--- config.mk ---
export PLATFORM = ihp-sg13g2
export DESIGN_NAME = mul_tile_engine
export DESIGN_NICKNAME = d
export VERILOG_FILES = /design/src/rtl/mul_tile_engine.sv
export SDC_FILE = /design/constraint.sdc
export NUM_CORES = 2
export LEC_CHECK = 0
export BUFFER_PORTS_ARGS = -buffer_cell sg13g2_buf_1
export CAP_MARGIN = 20
export CORE_MARGIN = 24
export CORE_UTILIZATION = 60
export CTS_CLUSTER_SIZE = 6
export DETAILED_ROUTE_END_ITERATION = 8
export PLACE_DENSITY = 0.81
export SETUP_SLACK_MARGIN = 0.5
export SYNTH_ARGS = -nofsm -noshare
export SYNTH_HDL_FRONTEND = slang
export SYNTH_SLANG_ARGS = --single-unit
--- constraint.sdc ---
create_clock -name clk -period 3.6 [get_ports clk]
set_clock_uncertainty 0.1 [all_clocks]
set_input_delay 0 -clock clk [delete_from_list [all_inputs] [get_ports clk]]
set_output_delay 0 -clock clk [all_outputs]
set_load 0.005 [all_outputs]
--- src/rtl/mul_tile_engine.sv ---
// Output-stationary NxN multiply-accumulate tile: accumulates a_k (x) b_k into C,
// then drains C row by row with a streamed bias row added to each.

module mul_tile_row #(
    parameter int N         = 4,
    parameter int SUM_WIDTH = 16
) (
    input  logic                         clk,
    input  logic                         rst_n,
    input  logic                         clear,
    input  logic                         acc_en,
    input  logic [SUM_WIDTH-1:0]         a_elem,
    input  logic [N-1:0][SUM_WIDTH-1:0]  b_row,
    output logic [N-1:0][SUM_WIDTH-1:0]  c_row
);
    always_ff @(posedge clk or negedge rst_n) begin
        if (!rst_n) begin
            c_row <= '0;
        end else if (clear) begin
            c_row <= '0;
        end else if (acc_en) begin
            for (int j = 0; j < N; j++)
                c_row[j] <= c_row[j] + a_elem * b_row[j];
        end
    end
endmodule

module mul_tile_engine #(
    parameter int SYSTOLIC_WIDTH = 4,
    parameter int DATA_WIDTH     = 16,
    parameter int RIGHT_WIDTH    = 8,
    parameter int SUM_WIDTH      = 16,
    parameter int B_LANES        = 2,
    parameter int SIGNED_B       = 0,
    parameter int KLEN_WIDTH     = 16,
    localparam int N             = SYSTOLIC_WIDTH,
    localparam int LSEL_W        = (B_LANES > 1) ? $clog2(B_LANES) : 1,
    localparam int ROW_W         = (N > 1) ? $clog2(N) : 1
) (
    input  logic                             clk,
    input  logic                             rst_n,
    input  logic                             start,
    input  logic                             acc_clear,
    input  logic [KLEN_WIDTH-1:0]            k_len,
    input  logic                             in_valid,
    output logic                             in_ready,
    input  logic [N*DATA_WIDTH-1:0]          a_data,
    input  logic [B_LANES*N*RIGHT_WIDTH-1:0] b_data,
    input  logic [LSEL_W-1:0]                b_lane_sel,
    input  logic                             bias_valid,
    output logic                             bias_ready,
    input  logic [N*SUM_WIDTH-1:0]           bias_data,
    output logic                             out_valid,
    input  logic                             out_ready,
    output logic [N*SUM_WIDTH-1:0]           out_data,
    output logic [ROW_W-1:0]                 out_row,
    output logic                             busy,
    output logic                             done
);
    typedef enum logic [1:0] {IDLE, LOAD, DRAIN} state_t;

    state_t                                 state, state_nxt;
    logic [KLEN_WIDTH-1:0]                  k_len_q, beat_cnt;
    logic [ROW_W-1:0]                       row_cnt;
    logic                                   done_q;
    logic                                   beat, last_beat, row_fire, last_row, clear_c;

    logic [B_LANES-1:0][N-1:0][RIGHT_WIDTH-1:0] b_lanes;
    logic [N-1:0][RIGHT_WIDTH-1:0]              b_sel;
    logic [N-1:0][SUM_WIDTH-1:0]                a_ext, b_ext, bias_v, out_v;
    logic [N-1:0][N-1:0][SUM_WIDTH-1:0]         c_mat;

    assign b_lanes = b_data;
    assign bias_v  = bias_data;

    // Out-of-range lane selects fall back to lane 0.
    always_comb begin
        b_sel = b_lanes[0];
        if (int'(b_lane_sel) < B_LANES)
            b_sel = b_lanes[b_lane_sel];
    end

    for (genvar i = 0; i < N; i++) begin : g_ext
        if (SUM_WIDTH > DATA_WIDTH) begin : g_a_wide
            assign a_ext[i] = {{(SUM_WIDTH-DATA_WIDTH){1'b0}}, a_data[i*DATA_WIDTH +: DATA_WIDTH]};
        end else begin : g_a_trunc
            assign a_ext[i] = a_data[i*DATA_WIDTH +: SUM_WIDTH];
        end
        if (SUM_WIDTH > RIGHT_WIDTH) begin : g_b_wide
            assign b_ext[i] = {{(SUM_WIDTH-RIGHT_WIDTH){(SIGNED_B != 0) && b_sel[i][RIGHT_WIDTH-1]}}, b_sel[i]};
        end else begin : g_b_trunc
            assign b_ext[i] = b_sel[i][SUM_WIDTH-1:0];
        end
    end

    for (genvar i = 0; i < N; i++) begin : g_row
        mul_tile_row #(.N(N), .SUM_WIDTH(SUM_WIDTH)) u_row (
            .clk    (clk),
            .rst_n  (rst_n),
            .clear  (clear_c),
            .acc_en (beat),
            .a_elem (a_ext[i]),
            .b_row  (b_ext),
            .c_row  (c_mat[i])
        );
    end

    assign beat      = in_valid && (state == LOAD);
    assign last_beat = beat && ((beat_cnt + KLEN_WIDTH'(1)) == k_len_q);
    assign row_fire  = out_valid && out_ready;
    assign last_row  = (row_cnt == ROW_W'(N-1));

    always_comb begin
        state_nxt  = state;
        in_ready   = 1'b0;
        out_valid  = 1'b0;
        bias_ready = 1'b0;
        clear_c    = 1'b0;
        case (state)
            IDLE: begin
                if (start) begin
                    clear_c   = acc_clear;
                    state_nxt = (k_len != '0) ? LOAD : DRAIN;
                end
            end
            LOAD: begin
                in_ready = 1'b1;
                if (last_beat) state_nxt = DRAIN;
            end
            DRAIN: begin
                out_valid  = bias_valid;
                bias_ready = out_ready;
                if (row_fire && last_row) state_nxt = IDLE;
            end
            default: state_nxt = IDLE;
        endcase
    end

    always_ff @(posedge clk or negedge rst_n) begin
        if (!rst_n) begin
            state    <= IDLE;
            k_len_q  <= '0;
            beat_cnt <= '0;
            row_cnt  <= '0;
            done_q   <= 1'b0;
        end else begin
            state  <= state_nxt;
            done_q <= row_fire && last_row;
            if (state == IDLE && start) k_len_q <= k_len;
            if (state != LOAD)  beat_cnt <= '0;
            else if (beat)      beat_cnt <= beat_cnt + KLEN_WIDTH'(1);
            if (state != DRAIN) row_cnt <= '0;
            else if (row_fire)  row_cnt <= row_cnt + ROW_W'(1);
        end
    end

    always_comb begin
        for (int j = 0; j < N; j++)
            out_v[j] = c_mat[row_cnt][j] + bias_v[j];
    end

    assign out_data = out_v;
    assign out_row  = row_cnt;
    assign busy     = (state != IDLE);
    assign done     = done_q;
endmodule
==> impl_metrics.yaml <==
timing:
  tns_ns: -8.05
  rsz0062_at_grt: "yes"
  fmax_ghz: 0.217
  post-route-min-period_ns: 4.61
  slew_violations: 0
  worst_pin_slew_ns: 0.746
  setup_viol: 27
  finalHoldViolCount: 0
  finalWorstSetupSlack_ns: -1.01
  drv_fanout: 0
  finalCritPeriodShare_pct: 128
  max-slew-margin-rel_pct: 70.3
critical_path:
  cpPeakStageDelay_ns: 0.28
  worstPathRequired_ns: 3.50
  worst_path_max_delay_cell: "mux4_1"
  crit_path_start_kind: "flop"
  cp_num_buf_inv: 32
  critPathCaptureType: "primary output"
  critPathKind: "flop to primary output"
  cp.arrival_ns: 4.51
  crit_top_cell: "buf_1"
  path_delay_family: "buffers and inverters"
  cp_max_fo: 4
floorplan:
  fp.dieW_um: 551
  die_area_mm2: 0.303
  io_pins: 287
  start_util_pct: 60.5
  dieHeight_um: 551
  core_mm2: 0.251
  taps: 0
  row_count: 132
yosys:
  yosys_warnings: 1
  synth_seq_cells: 293
  synth_compound_gate_area_share_pct: 19.3
  synth.largest_area_cell: "xnor2_1"
  yosysTopAreaCellShare_pct: 21.7
  synth_area_mm2: 0.152
  synthCells: 13800
  synth_cell_types: 40
  synth_mux_area_share_pct: 2.49
  ys.flop_type: "dfrbpq_1"
  avgSynthCellArea_um2: 11.0
  synthXorXnorAreaFrac_pct: 27.1
  seq_area_frac_synth_pct: 9.47
  synth_nets: 14000
  synth_comb_area_leader: "simple AND/OR/NAND/NOR gates"
  synth.top_cells.by_area: "xnor2_1, nand2_1, dfrbpq_1, o21ai_1, buf_1"
  synth-simple-area-share_pct: 28.6
placed_design:
  pre_cts_ws_ns: -0.513
  io_buffers: 286
  post-dp-hpwl_mm: 374
  placed_area_mm2: 0.160
  place_congestion: 0.602
detailed_routing:
  wl_per_cell_um: 30.9
  dr.pass1.iters: 8
  via_per_inst: 6.80
  drc: 0
  finalWirelength_mm: 490
  route.metal3.wl_mm: 198
  ant_nets: 0
  wl_metal2_mm: 192
  metal4_length_mm: 94.0
  num_vias: 108000
  dr.first_iter.drc_count: 12500
global_route:
  grt_pass1_wl_mm: 679
  grt_pass1_vias: 93400
  gr-total-overflow: 0
  grt.total_usage_pct: 18.8
  grt_max_degree: 9
  antenna_found_initial: 5
power_and_ir_drop:
  pwr-share-clk_pct: 5.9
  intPower_mw: 34.9
  power.density_mw_per_mm2: 401
  switching_share_pct: 49.8
  p_switching_mw: 34.6
  leakage_nw: 6160
  sequentialPowerShare_pct: 12.3
  comb_power_share_pct: 81.8
  ir_worst_vdd_uv: 28300
hold_path:
  worst_hold_path_type: "input pin to primary output"
clocking:
  clkLatencyLatePin_ns: 0.34
  cts_tree: "done"
  htree_levels: 3
  cts.sinks: 293
  cts_root_buf: "buf_16"
  clockBufferDepth: 3
  numCtsBuffers: 58
  clk_pin_slew_ns: 0.03
run_status:
  violations: "negative setup slack"
  status: "complete, but fails checks"
final_layout:
  final_nets: 16100
  syn_to_final_growth_pct: 14.2
  postLayoutCellArea_mm2: 0.173
  utilization_pct: 69.1
  drive_gt1_share_pct: 8.38
run:
  drv_cap: 0
-- cells in the mapped netlist, types with 63 or more instances --
cell      count
nand2_1    2452
xnor2_1    2267
o21ai_1    1235
buf_1      1169
nor2_1      911
a21oi_1     671
inv_1       585
xor2_1      568
a22oi_1     464
and2_1      438
or2_1       369
dfrbpq_1    293
a21o_1      287
buf_2       261
nand3_1     255
nand2b_1    218
a221oi_1    199
nand4_1     167
buf_4       163
nor2b_1     124
buf_8       117
nor3_1       97
and3_1       76
or3_1        76
mux2_1       71
mux4_1       63
-- layout make-up --
class | instances | area (um2)
Antenna cell | 1 | 5.44
Clock buffer | 65 | 2950
Clock inverter | 1 | 5.44
Fill cell | 11900 | 77600
Inverter | 587 | 3230
Multi-Input combinational cell | 11200 | 119000
Sequential cell | 293 | 14400
Timing Repair Buffer | 3754 | 33900
-- per-stage QoR --
stage	power, mW	hold slack (ns)	instances
after floorplan	45.9	-0.0461	13800
after global placement	55.7	0.102	15000
after detailed placement	58.3	0.107	15000
after CTS	64.2	0.0148	15400
after global routing	73.9	0.0403	15900
final	69.5	0.101	15900
-- metal layers --
layer / track usage, % / vias up / share of wire [%]
Metal5: 0.271 / - / 1.4
Metal4: 5.03 / 663 / 19
Metal3: 29.0 / 10800 / 40
Metal2: 42.6 / 47600 / 39
Metal1: - / 48800 / -
-- registers in the layout, summed over array words and instances (netlist names) --
| signal | flops |
|---|---|
| out_row | 2 |
| done | 1 |
| g_row.u_row.c_row | 256 |
| state | 2 |
| beat_cnt | 16 |
| k_len_q | 16 |
-- what timing repair did --
| action | CTS | global route |
|---|---|---|
| setup buffers | 333 | 440 |
| endpoints found under the hold margin | 37 | 0 |
| gates resized for setup | 290 | 532 |
| pin swaps | 303 | 593 |
| hold buffers | 31 | 0 |
| setup endpoints to repair | 105 | 120 |
-- kinds of logic (layout without fill, tap and decap cells) --
| group | count (synthesis) | after routing |
|---|---|---|
| flip-flops | 293 | 293 |
| buffers and inverters | 2311 | 4407 |
| XOR/XNOR | 2835 | 2835 |
| multiplexers | 138 | 138 |
| AND/OR/NAND/NOR | 5301 | 5301 |
| AO/OA/AOI/OAI | 2880 | 2880 |
| other | 0 | 1 |
-- final timing paths --
check	startpoint	end	slack, ns	cells after the start
min	bias_data[32]	out_data[32]	0.10	3
max in group asynchronous	rst_n	g_row[1].u_row.c_row[1]	2.06	5
min reg2reg	g_row[2].u_row.c_row[31]	g_row[2].u_row.c_row[31]	0.21	2
min in group asynchronous	rst_n	beat_cnt[4]	0.18	1
max	out_row[0]	out_data[22]	-1.01	42
max reg2reg	g_row[0].u_row.c_row[19]	g_row[0].u_row.c_row[30]	0.06	27
-- power groups by stage --
| stage | clock [mW] | combinational, mW | sequential, mW |
|---|---|---|---|
| 6_report | 4.09 | 56.9 | 8.57 |
| 5_1_grt | 4.17 | 61.0 | 8.66 |
| 4_1_cts | 4.00 | 51.8 | 8.46 |
| 3_5_place_dp | 0 | 49.8 | 8.48 |
| 3_3_place_gp | 0 | 47.3 | 8.43 |
| 2_1_floorplan | 0 | 38.6 | 7.30 |
-- placed cells by master (no fill, tap or decap), types with 35 or more instances in the layout --
| cell type | synthesis | final |
|---|---|---|
| mux2_1 | 71 | 51 |
| nor3_1 | 97 | 74 |
| buf_16 | 14 | 109 |
| nand4_1 | 167 | 167 |
| or2_1 | 369 | 368 |
| buf_4 | 163 | 98 |
| nor2b_1 | 124 | 121 |
| xor2_1 | 568 | 568 |
| a22oi_1 | 464 | 464 |
| nor2_1 | 911 | 880 |
| or3_1 | 76 | 74 |
| nand2_2 | 24 | 101 |
| a21oi_1 | 671 | 576 |
| a21o_1 | 287 | 279 |
| nor2_2 | 7 | 38 |
| xnor2_1 | 2267 | 2267 |
| nand2_1 | 2452 | 2375 |
| buf_2 | 261 | 543 |
| o21ai_1 | 1235 | 1235 |
| and3_1 | 76 | 74 |
| buf_8 | 117 | 185 |
| inv_1 | 585 | 574 |
| nor3_2 | 12 | 35 |
| a21oi_2 | 24 | 119 |
| nand2b_1 | 218 | 213 |
| nand3_1 | 255 | 255 |
| buf_1 | 1169 | 2853 |
| mux4_1 | 63 | 63 |
| a221oi_1 | 199 | 199 |
| dfrbpq_1 | 293 | 274 |
| and2_1 | 438 | 428 |
-- worst min-delay path, delay by kind of cell --
| kind | cells | cell delay, ns |
|---|---|---|
| buffers and inverters | 2 | 0.15 |
| XOR/XNOR | 1 | 0.06 |
Note: power is estimated with default switching activity, not from simulation.
